`src/rtl/uni_reg4.sv`:
```
// rtl/uni_reg4.sv - universal register: load, shift, rotate, count, clear
// Single-edge latency; qbar is always the complement of q.
module uni_reg4 #(
  parameter int WIDTH = 4
) (
  input  logic             clk,
  input  logic             rst,
  input  logic             en,
  input  logic [2:0]       mode,
  input  logic [WIDTH-1:0] d,
  input  logic             sin,
  output logic [WIDTH-1:0] q,
  output logic [WIDTH-1:0] qbar,
  output logic             sout,
  output logic             tc,
  output logic             ovf
);

  localparam logic [2:0] M_HOLD  = 3'b000;
  localparam logic [2:0] M_LOAD  = 3'b001;
  localparam logic [2:0] M_SHL   = 3'b010;
  localparam logic [2:0] M_SHR   = 3'b011;
  localparam logic [2:0] M_UP    = 3'b100;
  localparam logic [2:0] M_DOWN  = 3'b101;
  localparam logic [2:0] M_ROTL  = 3'b110;
  localparam logic [2:0] M_CLR   = 3'b111;

  localparam logic [WIDTH-1:0] ZERO = '0;
  localparam logic [WIDTH-1:0] ONE  = {{(WIDTH-1){1'b0}}, 1'b1};
  localparam logic [WIDTH-1:0] ONES = '1;

  logic [WIDTH-1:0] q_next;
  logic             sout_next;
  logic             ovf_next;
  logic             at_max;
  logic             at_min;

  assign at_max = (q == ONES);
  assign at_min = (q == ZERO);

  always_comb begin
    q_next    = q;
    sout_next = sout;
    ovf_next  = ovf;
    if (en) begin
      unique case (mode)
        M_HOLD: ;
        M_LOAD: begin
          q_next    = d;
          sout_next = 1'b0;
          ovf_next  = 1'b0;
        end
        M_SHL: begin
          q_next    = {q[WIDTH-2:0], sin};
          sout_next = q[WIDTH-1];
        end
        M_SHR: begin
          q_next    = {sin, q[WIDTH-1:1]};
          sout_next = q[0];
        end
        M_UP: begin
          q_next = q + ONE;
          if (at_max) ovf_next = 1'b1;
        end
        M_DOWN: begin
          q_next = q - ONE;
          if (at_min) ovf_next = 1'b1;
        end
        M_ROTL: begin
          q_next    = {q[WIDTH-2:0], q[WIDTH-1]};
          sout_next = q[WIDTH-1];
        end
        M_CLR: begin
          q_next    = ZERO;
          sout_next = 1'b0;
          ovf_next  = 1'b0;
        end
        default: ;
      endcase
    end
  end

  always_ff @(posedge clk or posedge rst) begin
    if (rst) begin
      q    <= ZERO;
      sout <= 1'b0;
      ovf  <= 1'b0;
    end else begin
      q    <= q_next;
      sout <= sout_next;
      ovf  <= ovf_next;
    end
  end

  // Derived from q rather than stored, so it can never disagree with q.
  assign qbar = ~q;

  assign tc = !rst && en &&
              (((mode == M_UP) && at_max) || ((mode == M_DOWN) && at_min));

endmodule
```
`config.mk`:
```
export PLATFORM = ihp-sg13g2
export DESIGN_NAME = uni_reg4
export DESIGN_NICKNAME = d
export VERILOG_FILES = /design/src/rtl/uni_reg4.sv
export SDC_FILE = /design/constraint.sdc
export NUM_CORES = 1
export LEC_CHECK = 0
export BUFFER_PORTS_ARGS = -buffer_cell sg13g2_buf_2
export CORE_AREA = 17 17 80 83
export DETAILED_ROUTE_END_ITERATION = 8
export DIE_AREA = 0 0 97 100
export GPL_TIMING_DRIVEN = 0
export HOLD_SLACK_MARGIN = 0.03
export PLACE_DENSITY = 0.56
export SLEW_MARGIN = 20
export SYNTH_ARGS = -nofsm -noshare
export SYNTH_HDL_FRONTEND = slang
export SYNTH_SLANG_ARGS = --single-unit
```
`constraint.sdc`:
```
create_clock -name clk -period 1.2 [get_ports clk]
set_clock_uncertainty 0.1 [all_clocks]
set_input_delay 0.18 -clock clk [delete_from_list [all_inputs] [get_ports clk]]
set_output_delay 0.18 -clock clk [all_outputs]
set_load 0.01 [all_outputs]
```
`ihp-sg13g2_excerpts/config.mk`:
```
# From ihp-sg13g2/config.mk (excerpt)
# The design's config.mk overrides what is set with ?=.
export DONT_USE_CELLS += \
sg13g2_lgcp_1 \
sg13g2_sighold \
sg13g2_slgcp_1 \
sg13g2_dfrbp_2
export CORE_MARGIN ?= 17.5
export PLACE_DENSITY ?= 0.65
export MIN_ROUTING_LAYER    ?= Metal2
export MAX_ROUTING_LAYER    ?= Metal5
```
`ihp-sg13g2_excerpts/tech.lef`:
```
# From ihp-sg13g2/lef/sg13g2_tech.lef (excerpt)
LAYER Metal1
  TYPE ROUTING ;
  DIRECTION HORIZONTAL ;
  PITCH 0.42 ;
  WIDTH 0.16 ;
END Metal1
LAYER Metal2
  TYPE ROUTING ;
  DIRECTION VERTICAL ;
  PITCH 0.48 ;
  WIDTH 0.20 ;
END Metal2
LAYER Metal3
  TYPE ROUTING ;
  DIRECTION HORIZONTAL ;
  PITCH 0.42 ;
  WIDTH 0.20 ;
END Metal3
LAYER Metal4
  TYPE ROUTING ;
  DIRECTION VERTICAL ;
  PITCH 0.48 ;
  WIDTH 0.20 ;
END Metal4
LAYER Metal5
  TYPE ROUTING ;
  DIRECTION HORIZONTAL ;
  PITCH 0.42 ;
  WIDTH 0.20 ;
END Metal5
# From ihp-sg13g2/lef/sg13g2_stdcell.lef (excerpt)
SITE CoreSite
  CLASS CORE ;
  SIZE 0.48 BY 3.78 ;
END CoreSite
```
`ihp-sg13g2_excerpts/setRC.tcl`:
```
# From ihp-sg13g2/setRC.tcl (excerpt)
# Resistance in kohm and capacitance in pF, per um of wire. Final timing uses extracted values instead.
set_layer_rc -layer Metal2 -resistance 2.53519E-03 -capacitance 1.69121E-04
set_layer_rc -layer Metal3 -resistance 1.54329E-03 -capacitance 1.82832E-04
set_layer_rc -layer Metal4 -resistance 6.31424E-04 -capacitance 1.66454E-04
set_layer_rc -layer Metal5 -resistance 6.84051E-04 -capacitance 8.57431E-05
set_wire_rc -signal -resistance 2.07259E-03 -capacitance 1.73072E-04
set_wire_rc -clock -resistance 2.48603E-03 -capacitance 1.44812E-04
```
`ihp-sg13g2_excerpts/cells.lib`:
```
/* An excerpt, not the whole library; the values are those that the flow read. It holds, for a
   selection of cell families, the type with the most instances after synthesis of the first run.
   Some cells of the worst setup path after synthesis of the first run are included. Some of that
   path's arcs have their delay table, in full. Of an arc's conditions, only those that set its
   delay on the path are kept. Other cells, attributes and tables are omitted. */
/* ihp-sg13g2/lib/sg13g2_stdcell_typ_1p20V_25C.lib */
library (sg13g2_stdcell_typ_1p20V_25C) {
  delay_model : table_lookup;
  capacitive_load_unit (1,pf);
  leakage_power_unit : "1pW";
  time_unit : "1ns";
  voltage_unit : "1V";
  input_threshold_pct_fall : 50;
  input_threshold_pct_rise : 50;
  nom_temperature : 25;
  nom_voltage : 1.2;
  output_threshold_pct_fall : 50;
  output_threshold_pct_rise : 50;
  slew_lower_threshold_pct_fall : 20;
  slew_lower_threshold_pct_rise : 20;
  slew_upper_threshold_pct_fall : 80;
  slew_upper_threshold_pct_rise : 80;
  operating_conditions (sg13g2_stdcell_typ_1p20V_25C) {
    process : 1;
    temperature : 25;
    voltage : 1.2;
  }
  lu_table_template (TIMING_DELAY_7x7ds1) {
    variable_1 : input_net_transition;
    variable_2 : total_output_net_capacitance;
  }
  cell (sg13g2_a22oi_1) {
    area : 10.8486;
    pin (Y) {
      direction : "output";
      function : "!((A1*A2)+(B1*B2))";
      timing () {
        related_pin : "B1";
        timing_sense : negative_unate;
        timing_type : combinational;
        when : "(A1 * !A2)";
        cell_fall (TIMING_DELAY_7x7ds1) {
          index_1 ("0.0186, 0.0966, 0.174, 0.3294, 0.6408, 1.263, 2.5074");
          index_2 ("0.001, 0.0234, 0.039, 0.0648, 0.108, 0.18, 0.3");
          values ( \
            "0.0392895, 0.132523, 0.196442, 0.30198, 0.478713, 0.772767, 1.26256", \
            "0.0650739, 0.169775, 0.234439, 0.340291, 0.517098, 0.811561, 1.30114", \
            "0.0807496, 0.201356, 0.269038, 0.376183, 0.553323, 0.847641, 1.33809", \
            "0.101953, 0.253105, 0.329126, 0.443632, 0.624518, 0.919581, 1.40981", \
            "0.129183, 0.333669, 0.427206, 0.559187, 0.756708, 1.06264, 1.55541", \
            "0.164868, 0.452975, 0.575339, 0.742205, 0.976654, 1.3183, 1.8381", \
            "0.213162, 0.613124, 0.787726, 1.0131, 1.31454, 1.73101, 2.32556" \
          );
        }
      }
    }
    pin (A1) {
      direction : "input";
      capacitance : 0.00310361;
    }
    pin (A2) {
      direction : "input";
      capacitance : 0.00309569;
    }
    pin (B1) {
      direction : "input";
      capacitance : 0.00303787;
    }
    pin (B2) {
      direction : "input";
      capacitance : 0.00301539;
    }
  }
  cell (sg13g2_buf_8) {
    area : 23.5872;
    pin (X) {
      direction : "output";
      function : "A";
      timing () {
        related_pin : "A";
        timing_sense : positive_unate;
        timing_type : combinational;
        cell_rise (TIMING_DELAY_7x7ds1) {
          index_1 ("0.0186, 0.0966, 0.174, 0.3294, 0.6408, 1.263, 2.5074");
          index_2 ("0.001, 0.1872, 0.312, 0.5184, 0.864, 1.44, 2.4");
          values ( \
            "0.0558704, 0.128711, 0.172578, 0.244419, 0.365035, 0.565099, 0.898737", \
            "0.0936785, 0.167695, 0.211413, 0.283443, 0.403843, 0.604508, 0.938082", \
            "0.118276, 0.194256, 0.23788, 0.309986, 0.430223, 0.630608, 0.964049", \
            "0.153844, 0.234287, 0.277558, 0.348997, 0.468887, 0.668695, 1.00243", \
            "0.202884, 0.292883, 0.335451, 0.406911, 0.526009, 0.725633, 1.05896", \
            "0.269509, 0.377137, 0.419155, 0.489546, 0.608051, 0.806617, 1.13888", \
            "0.359444, 0.487487, 0.536873, 0.606497, 0.725066, 0.923544, 1.25452" \
          );
        }
      }
    }
    pin (A) {
      direction : "input";
      capacitance : 0.00856578;
    }
  }
  cell (sg13g2_dfrbpq_1) {
    area : 48.9888;
    cell_leakage_power : 510.516;
    pin (Q) {
      direction : "output";
      function : "IQ";
    }
    pin (CLK) {
      direction : "input";
      capacitance : 0.00276968;
    }
    pin (D) {
      direction : "input";
      capacitance : 0.00141962;
    }
    pin (RESET_B) {
      direction : "input";
      capacitance : 0.00508666;
    }
    ff (IQ,IQN) {
      clear : "RESET_B'";
      clocked_on : "CLK";
      next_state : "D";
    }
  }
  cell (sg13g2_inv_1) {
    area : 5.4432;
    cell_leakage_power : 63.0032;
    pin (Y) {
      direction : "output";
      function : "!(A)";
    }
    pin (A) {
      direction : "input";
      capacitance : 0.00286745;
    }
  }
  cell (sg13g2_nand2_1) {
    area : 7.2576;
    cell_leakage_power : 81.2456;
    pin (Y) {
      direction : "output";
      function : "!(A*B)";
    }
    pin (A) {
      direction : "input";
      capacitance : 0.00288593;
    }
    pin (B) {
      direction : "input";
      capacitance : 0.00297812;
    }
  }
  cell (sg13g2_nor2_1) {
    area : 7.2576;
    cell_leakage_power : 82.9235;
    pin (Y) {
      direction : "output";
      function : "!(A+B)";
    }
    pin (A) {
      direction : "input";
      capacitance : 0.00304068;
    }
    pin (B) {
      direction : "input";
      capacitance : 0.00291906;
    }
  }
  cell (sg13g2_nor4_1) {
    area : 10.8864;
    pin (Y) {
      direction : "output";
      function : "!(A+B+C+D)";
      timing () {
        related_pin : "C";
        timing_sense : negative_unate;
        timing_type : combinational;
        cell_rise (TIMING_DELAY_7x7ds1) {
          index_1 ("0.0186, 0.0966, 0.174, 0.3294, 0.6408, 1.263, 2.5074");
          index_2 ("0.001, 0.0234, 0.039, 0.0648, 0.108, 0.18, 0.3");
          values ( \
            "0.0976314, 0.364548, 0.54786, 0.850522, 1.35733, 2.20188, 3.60953", \
            "0.121566, 0.390387, 0.574334, 0.877756, 1.38513, 2.22972, 3.63807", \
            "0.138547, 0.414868, 0.598958, 0.902999, 1.41077, 2.25563, 3.66303", \
            "0.163263, 0.464243, 0.65016, 0.954189, 1.46602, 2.3075, 3.71508", \
            "0.196513, 0.553397, 0.750414, 1.06015, 1.56927, 2.41505, 3.82401", \
            "0.248166, 0.692321, 0.918785, 1.25439, 1.78005, 2.62844, 4.03674", \
            "0.331906, 0.897811, 1.17703, 1.5711, 2.1554, 3.04668, 4.46944" \
          );
        }
      }
    }
    pin (A) {
      direction : "input";
      capacitance : 0.00298675;
    }
    pin (B) {
      direction : "input";
      capacitance : 0.003003;
    }
    pin (C) {
      direction : "input";
      capacitance : 0.00297233;
    }
    pin (D) {
      direction : "input";
      capacitance : 0.00283259;
    }
  }
  cell (sg13g2_o21ai_1) {
    area : 9.072;
    cell_leakage_power : 126.64;
    pin (Y) {
      direction : "output";
      function : "!((A1+A2)*B1)";
    }
    pin (A1) {
      direction : "input";
      capacitance : 0.00337155;
    }
    pin (A2) {
      direction : "input";
      capacitance : 0.0033406;
    }
    pin (B1) {
      direction : "input";
      capacitance : 0.00320963;
    }
  }
}
```
### Word-level counts from Yosys, hierarchy flattened

Index checks and enable logic that the tools add are counted.
Widths: inputs -> output; s select.

* register bits: 6
* output and inout port bits: 11
* input bits: 11

* add/sub/neg operators: 2
* bitwise operators: 1
* mux-type cells: 5
* reduce and logical (&&, ||, !) cells: 15
* eq/ne operators: 10

Operator list (count)
* $pmux 4 s7: 1
* $eq 3x3->1 const B: 4
* $reduce_bool 7->1: 1
* $eq 3x2->1 const B: 2
* $pmux 1 s3: 2
* $reduce_bool 3->1: 2
* $add 4x1->4 const B: 1
* $eq 4x4->1 const B: 1
* $logic_and 1x1->1: 4
* $logic_not 4->1: 1
* $ne 2x2->1 const B: 2
* $not 4->4: 1
* $reduce_and 2->1: 2
* $reduce_and 4->1: 1
* $reduce_or 2->1: 2
* $sub 4x1->4 const B: 1
* $eq 3x1->1 const B: 1
* $mux 1: 2
* $logic_not 1->1: 1
* $logic_or 1x1->1: 1

### Longest topological paths before layout

Gate-level depths: netlist of the first run.

* depth in word-level cells: 4
* gate-level depth with buffers: 6
* mapped depth without buffers: 5

### Least setup slack after synthesis of the first run

No wires, ideal clock.

* kind: register -> output
* start: reg q[1]
* end: out tc
* arrival: 0.693 ns
* path slack: 0.227 ns
* buffers on the path: 1
* cell stages (with the launch flop): 5
* path through: dfrbpq_1 > buf_8 > and3_1 > a22oi_1 > nor4_1

* longest elaborated chain between the ends: 4

Ends and longest elaborated chain
* start, declared: RTL line 12 `output logic [WIDTH-1:0] q,`
* start signal, assigned: RTL line 89 `q <= q_next;`
* $eq 4x4->1 or $logic_not 4->1 (tied branches): RTL line 38, 39
* $logic_and 1x1->1: RTL line 99 `(((mode == M_UP) && at_max) || ((mode == M_DOWN) && at_min));`
* $logic_or 1x1->1 *: RTL line 99
* $logic_and 1x1->1 *: RTL line 98 `assign tc = !rst && en &&`
* end, declared: RTL line 15 `output logic tc,`

Every way passes the cells marked *; elsewhere a longest branch is shown, timed or not.

### Worst setup path in the final report of the first run

* start: in mode[2]
* end: out tc

* longest elaborated chain between the ends: 4

Ends and longest elaborated chain
* start, declared: RTL line 9 `input logic [2:0] mode,`
* $eq 3x3->1: RTL line 99
* $logic_and 1x1->1: RTL line 99
* $logic_or 1x1->1 *: RTL line 99
* $logic_and 1x1->1 *: RTL line 98

Marked as above.

### Cells and area after synthesis of the first run, for the excerpt's cell types

Instances and area
* o21ai_1: count 13, area 117.9 um2
* nand2_1: count 8, area 58.1 um2
* nor2_1: count 7, area 50.8 um2
* inv_1: count 7, area 38.1 um2
* dfrbpq_1: count 6, area 293.9 um2
* buf_8: count 3, area 70.8 um2
* a22oi_1: count 3, area 32.5 um2
* nor4_1: count 1, area 10.9 um2
* other types (16): count 38, area 428.2 um2
* total: count 86, area 1101.2 um2

### Slew, load and delay along the worst setup path after synthesis of the first run

No wires, ideal clock.

* kind: register -> output
* launch clock arrival: 0.0000 ns

Arcs
* dfrbpq_1: arc CLK->Q, edge in and out rise->rise, slew at the input 0.0000 ns, load capacitance 0.0187 pF, cell delay 0.1988 ns, arrival at the output 0.1988 ns
* buf_8: arc A->X, edge in and out rise->rise, slew at the input 0.0851 ns, load capacitance 0.0262 pF, cell delay 0.0981 ns, arrival at the output 0.2970 ns
* and3_1: arc B->X, edge in and out rise->rise, slew at the input 0.0295 ns, load capacitance 0.0032 pF, cell delay 0.1107 ns, arrival at the output 0.4077 ns
* a22oi_1: arc B1->Y, edge in and out rise->fall, slew at the input 0.0358 ns, load capacitance 0.0058 pF, cell delay 0.0654 ns, arrival at the output 0.4731 ns
* nor4_1: arc C->Y, edge in and out fall->rise, slew at the input 0.0670 ns, load capacitance 0.0100 pF, cell delay 0.2202 ns, arrival at the output 0.6933 ns

* arrival: 0.6933 ns
* required time: 0.9200 ns
* path slack: 0.2267 ns

==> impl_metrics.py, run 1 <==
metrics = {
    "synth": {
        "yosys.area.top_type": "dfrbpq_1",
        "yosys_warnings": 1,
        "synth_nets": 97,
        "ys_seq_area_frac": 0.267,
        "syn_area_per_cell_um2": 12.8,
        "synth_top_area_share": 0.267,
        "syn_inst": 86,
        "yosys.cell_types.count": 24,
        "synthTopCellsByArea": "dfrbpq_1 27%, o21ai_1 11%, buf_8 6.4%",
        "synthesis.area_um2": 1100,
        "ys_seq_elements": 6,
    },
    "setup_path": {
        "startpoint_type": "input pin",
        "crit_family": "buffers and inverters",
        "path_buf_inv": 4,
        "cp.required_ns": 0.92,
        "crit_start": "mode[2]",
        "cpMostUsedCell": "buf_2",
        "critPathArrivalTime_ns": 0.90,
        "critPathCapture": "tc",
        "slowest_stage": "buf_1",
        "critPathMaxStageDelay_ns": 0.16,
        "cp-end-kind": "output pin",
        "r2r_cells": 6,
        "r2r-end": "q[3]",
        "r2r_start": "q[2]",
        "cp_max_fo": 8,
        "crit_chain": "buf_2 > buf_4 > buf_1 > nand2b_1 > nor4_2 > buf_2",
        "reg2reg_slack_ns": 0.07,
        "crit_type": "input pin to output pin",
        "worst-path-stages": 6,
    },
    "global_routing": {
        "grt_pass1_vias": 783,
        "antenna_found_initial": 0,
        "grt_pass1_wl_um": 4860,
        "grt_max_degree": 9,
        "grt_util_all_layers": 0.0471,
        "grt-ovfl-total": 0,
    },
    "sta": {
        "holdWs_ns": 0.168,
        "hold_violations": 0,
        "period_needed_ns": 1.18,
        "worst_pin_slew_ns": 0.182,
        "period_share": 0.982,
        "fin_ws_ns": 0.0218,
        "fmax_ghz": 0.849,
        "maxSlewViolCount": 0,
        "slew_headroom": 0.928,
        "grt_setup_unrepaired": "yes",
        "finalSetupViolations": 0,
        "tns_ns": 0,
        "fanout_violations": 0,
    },
    "detailed_routing": {
        "metal3_wirelength_um": 1260,
        "dr.pass1.iters": 4,
        "initialDrtViolationCount": 71,
        "drtAntennaViolNets": 0,
        "metal4_length_um": 176,
        "routed_wirelength_um": 2980,
        "routedWlPerCell_um": 23.4,
        "drc_errors": 0,
        "vias": 745,
        "avgViaCountPerCell": 5.87,
        "wl_metal2_um": 1540,
    },
    "job": {
        "max_cap_violations": 0,
    },
    "cts": {
        "clk_latency_ns": 0.15,
        "htreeDepth": 1,
        "root_buffer": "buf_2",
        "cts_tree": "done",
        "clock_path_buffers": 2,
        "cts_num_sinks": 6,
        "clkTransAtPathRegs_ns": 0.04,
        "ctsHoldBuffers": 0,
        "numCtsBuffers": 3,
    },
    "hold_path": {
        "hold_class": "input pin to flop",
    },
    "finish": {
        "layout_commonest_cell": "buf_2",
        "design_area_um2": 1470,
        "mostFrequentLayoutCells": "24 x buf_2, 17 x buf_1, 13 x o21ai_1, 8 x nand2_1",
        "drive_above_1_share": 0.315,
        "num-fill-cells": 263,
        "final_cells": 127,
        "fin_nets": 140,
        "utilization": 0.389,
        "syn_to_final_growth_pct": 33.4,
        "antenna_cells": 0,
    },
    "place": {
        "dp.final_hpwl_um": 2250,
        "place_area_um2": 1330,
        "portBuffers": 21,
        "dpl.cell_count": 112,
        "gp_congestion": 0.489,
        "pre_cts_ws_ns": -0.122,
    },
    "floorplan": {
        "ioPinCount": 22,
        "die_height_um": 100,
        "rows": 16,
        "n_tap_cell": 0,
        "floorplan.initialDensity": 0.292,
        "die_w_um": 97,
        "dieArea_um2": 9700,
        "coreArea_um2": 3770,
    },
    "power_and_ir_drop": {
        "p_leak_nw": 150,
        "power.total_mw": 0.742,
        "p_per_area_nw_per_um2": 505,
        "ir_drop_mv": 2.82,
    },
    "outcome": {
        "status": "finished, final reports clean",
    },
}
==> where the power goes <==
group          internal [mW]  switching, mW
clock network         0.0491         0.0449
registers              0.318         0.0248
logic                  0.153          0.152
total                  0.519          0.222
==> worst min-delay path by stage <==
stage,start,endpoint,slack (ns),cells after the start
2_1_floorplan,en,q[1],0.19,2
3_3_place_gp,sout,sout,0.17,2
3_5_place_dp,sout,sout,0.18,2
4_1_cts,en,q[1],0.17,3
5_1_grt,en,q[1],0.19,3
6_report,en,q[1],0.17,3
==> layout make-up <==
cell class / count / area, µm² / share of cell area
Inverter: 7 / 38.1 / 0.0259
Multi-Input combinational cell: 68 / 699 / 0.475
Timing Repair Buffer: 39 / 336 / 0.228
Buffer: 4 / 68.9 / 0.0469
Sequential cell: 6 / 301 / 0.205
Clock buffer: 3 / 27.2 / 0.0185
==> cell usage after synthesis <==
| cell type | instances |
|---|---|
| nand4_1 | 1 |
| buf_8 | 3 |
| nor2_1 | 7 |
| dfrbpq_1 | 6 |
| nor2b_2 | 3 |
| or2_1 | 1 |
| xnor2_1 | 2 |
| a21o_1 | 3 |
| inv_1 | 7 |
| nor3_2 | 1 |
| buf_1 | 1 |
| o21ai_1 | 13 |
| and3_1 | 2 |
| buf_4 | 1 |
| a221oi_1 | 4 |
| nand2_1 | 8 |
| and2_1 | 2 |
| a21oi_1 | 5 |
| a22oi_1 | 3 |
| nor2b_1 | 4 |
| nor4_1 | 1 |
| nor3_1 | 4 |
| mux2_1 | 1 |
| nand2b_1 | 3 |
==> tightest hold or removal path: stages <==
cell     delay, ns
buf_2         0.10
nand2_1       0.05
o21ai_1       0.05
==> layer usage <==
| metal | part of all wire | GRT usage |
|---|---|---|
| Metal5 | 0 | 0 |
| Metal3 | 0.42 | 0.0752 |
| Metal2 | 0.52 | 0.120 |
| Metal4 | 0.059 | 0 |
==> state kept, by name (all words and copies together) (netlist names) <==
| name | count |
|---|---|
| ovf | 1 |
| sout | 1 |
| q | 4 |
==> repair_timing <==
item / CTS / global route
setup endpoints to repair: 1 / 4
setup buffers: 9 / 6
resized for setup: 12 / 3
pin swaps: 2 / 4
==> cells by family after synthesis <==
family	after synthesis	synth area share
mux	1	0.0165
flops	6	0.267
xor+xnor	2	0.0264
compound gates	28	0.265
simple gates	37	0.306
buf+inv	12	0.119
Power figures use the tool's default switching activity.
==> run 2, diff against run 1 <==
REMOVE_ABC_BUFFERS = 1   (was default)
SETUP_SLACK_MARGIN = 0.5   (was default)
==> run 2 against run 1 <==
Against the previous run:
- largest cell class is now buffers
- critical path depth shrank 1
- die area is the same
- sequential cell count is the same
- utilization grew 9.7 points
==> impl_metrics.py, run 2 (synthesis gave the netlist of run 1 again) <==
metrics = {
    "detailed_routing": {
        "vias": 790,
        "initialDrtViolationCount": 50,
        "routed_wirelength_um": 3030,
        "avgViaCountPerCell": 5.60,
        "routedWlPerCell_um": 21.5,
        "drtAntennaViolNets": 0,
        "dr.pass1.iters": 4,
        "drc_errors": 0,
    },
    "outcome": {
        "status": "finished, final reports clean",
    },
    "global_routing": {
        "grt-ovfl-total": 0,
        "grt_busiest_layer": "Metal2",
        "grt_max_degree": 9,
        "grt_pass1_wl_um": 4920,
        "grt_pass1_vias": 848,
        "metal2_usage": 0.119,
        "grtUsagemetal4": 0.00693,
        "use_metal3": 0.0695,
        "antenna_found_initial": 0,
        "grt_util_all_layers": 0.0468,
    },
    "cts": {
        "numCtsBuffers": 3,
        "clkTransAtPathRegs_ns": 0.04,
        "htreeDepth": 1,
        "root_buffer": "buf_2",
        "cts_tree": "done",
        "cts_num_sinks": 6,
        "clk_latency_ns": 0.15,
        "clock_path_buffers": 2,
    },
    "hold_path": {
        "holdPathStages": 3,
        "hold_class": "input pin to flop",
    },
    "power_and_ir_drop": {
        "switching_share": 0.278,
        "p_sw_mw": 0.257,
        "p_per_area_nw_per_um2": 504,
        "clkPwrFrac": 0.102,
        "ir_drop_mv": 8.90,
        "p_int_mw": 0.668,
        "combPwrFrac": 0.532,
        "p_leak_nw": 139,
        "seq_power_share": 0.366,
    },
    "setup_path": {
        "r2r_cells": 9,
        "r2r-end": "ovf",
        "reg2reg_slack_ns": 0.07,
        "cp-end-kind": "output pin",
        "critPathArrivalTime_ns": 0.86,
        "cp_max_fo": 2,
        "cp.required_ns": 0.92,
        "startpoint_type": "flop",
        "r2r_start": "q[1]",
        "critPathCapture": "tc",
        "crit_start": "q[1]",
        "crit_type": "flop to output pin",
    },
    "place": {
        "place_area_um2": 1260,
        "gp_congestion": 0.471,
        "pre_cts_ws_ns": -0.198,
        "dp.final_hpwl_um": 2100,
        "portBuffers": 21,
    },
    "floorplan": {
        "n_tap_cell": 0,
        "rows": 16,
        "dieArea_um2": 9700,
        "die_w_um": 97,
        "die_height_um": 100,
        "floorplan.initialDensity": 0.292,
        "coreArea_um2": 3770,
        "ioPinCount": 22,
    },
    "sta": {
        "period_share": 0.946,
        "fanout_violations": 0,
        "finalSetupViolations": 0,
        "hold_violations": 0,
        "fmax_ghz": 0.881,
        "slew_headroom": 0.924,
        "period_needed_ns": 1.14,
        "fin_ws_ns": 0.0649,
        "tns_ns": 0,
        "grt_setup_unrepaired": "yes",
        "maxSlewViolCount": 0,
        "worst_pin_slew_ns": 0.190,
    },
    "finish": {
        "largest_reg_flops": 4,
        "fin_nets": 154,
        "drive_above_1_share": 0.426,
        "mostFrequentLayoutCells": "25 x buf_2, 17 x buf_8, 17 x buf_1, 13 x o21ai_1, 8 x nand2_1",
        "syn_to_final_growth_pct": 66.7,
        "utilization": 0.487,
        "largestRegisters": "q x4, ovf x1, sout x1",
        "layout_commonest_cell": "buf_2",
        "largest_register": "q",
        "antenna_cells": 0,
        "design_area_um2": 1840,
    },
    "job": {
        "max_cap_violations": 0,
    },
}
==> run 2: final cells by class <==
cell class / count / area [µm²]
sequential: 6 / 303
clock buffer: 3 / 27.2
timing repair buffer: 57 / 738
inverter: 7 / 50.8
multi-input combinational: 68 / 717
fill: 228 / 1940
==> run 2: metal layers <==
layer   part of all wire  up-vias  wire, µm
Metal3              0.45       28      1360
Metal4             0.051        0       155
Metal2              0.50      345      1510
Metal1                 -      417         -
Metal5                 0        -         0
==> run 2: how the worst min path moves through the flow <==
stage                       to    start
after floorplan            ovf  mode[1]
after global placement    sout     sout
after detailed placement  sout     sout
after CTS                 sout       en
after global routing      q[1]       en
final                     q[1]       en
==> run 2: timing repair <==
action | CTS | global route
endpoints found under the setup margin | 17 | 17
resized for setup | 46 | 12
hold endpoints to repair | 0 | 0
hold buffers | 0 | 0
pin swaps | 13 | 9
setup buffers | 25 | 2
==> run 2: power groups by stage <==
stage / Combinational, mW / Clock, mW / Sequential [mW]
after global routing: 0.529 / 0.110 / 0.340
after global placement: 0.212 / 0 / 0.361
after floorplan: 0.120 / 0 / 0.354
final: 0.493 / 0.0944 / 0.338
after CTS: 0.427 / 0.0971 / 0.335
after detailed placement: 0.245 / 0 / 0.341
==> run 2: critical path: stages (launching register included) <==
cell and delay (ns):
dfrbpq_2 0.20, buf_8 0.07, and3_1 0.11, a22oi_1 0.09
nor4_2 0.13, buf_2 0.11
==> run 2: stage by stage <==
step	instances	power [mW]	hold slack (ns)
detailed placement	111	0.586	0.178
CTS	139	0.859	0.170
floorplan	81	0.475	0.163
finish	141	0.925	0.180
global route	141	0.979	0.196
global placement	102	0.573	0.175
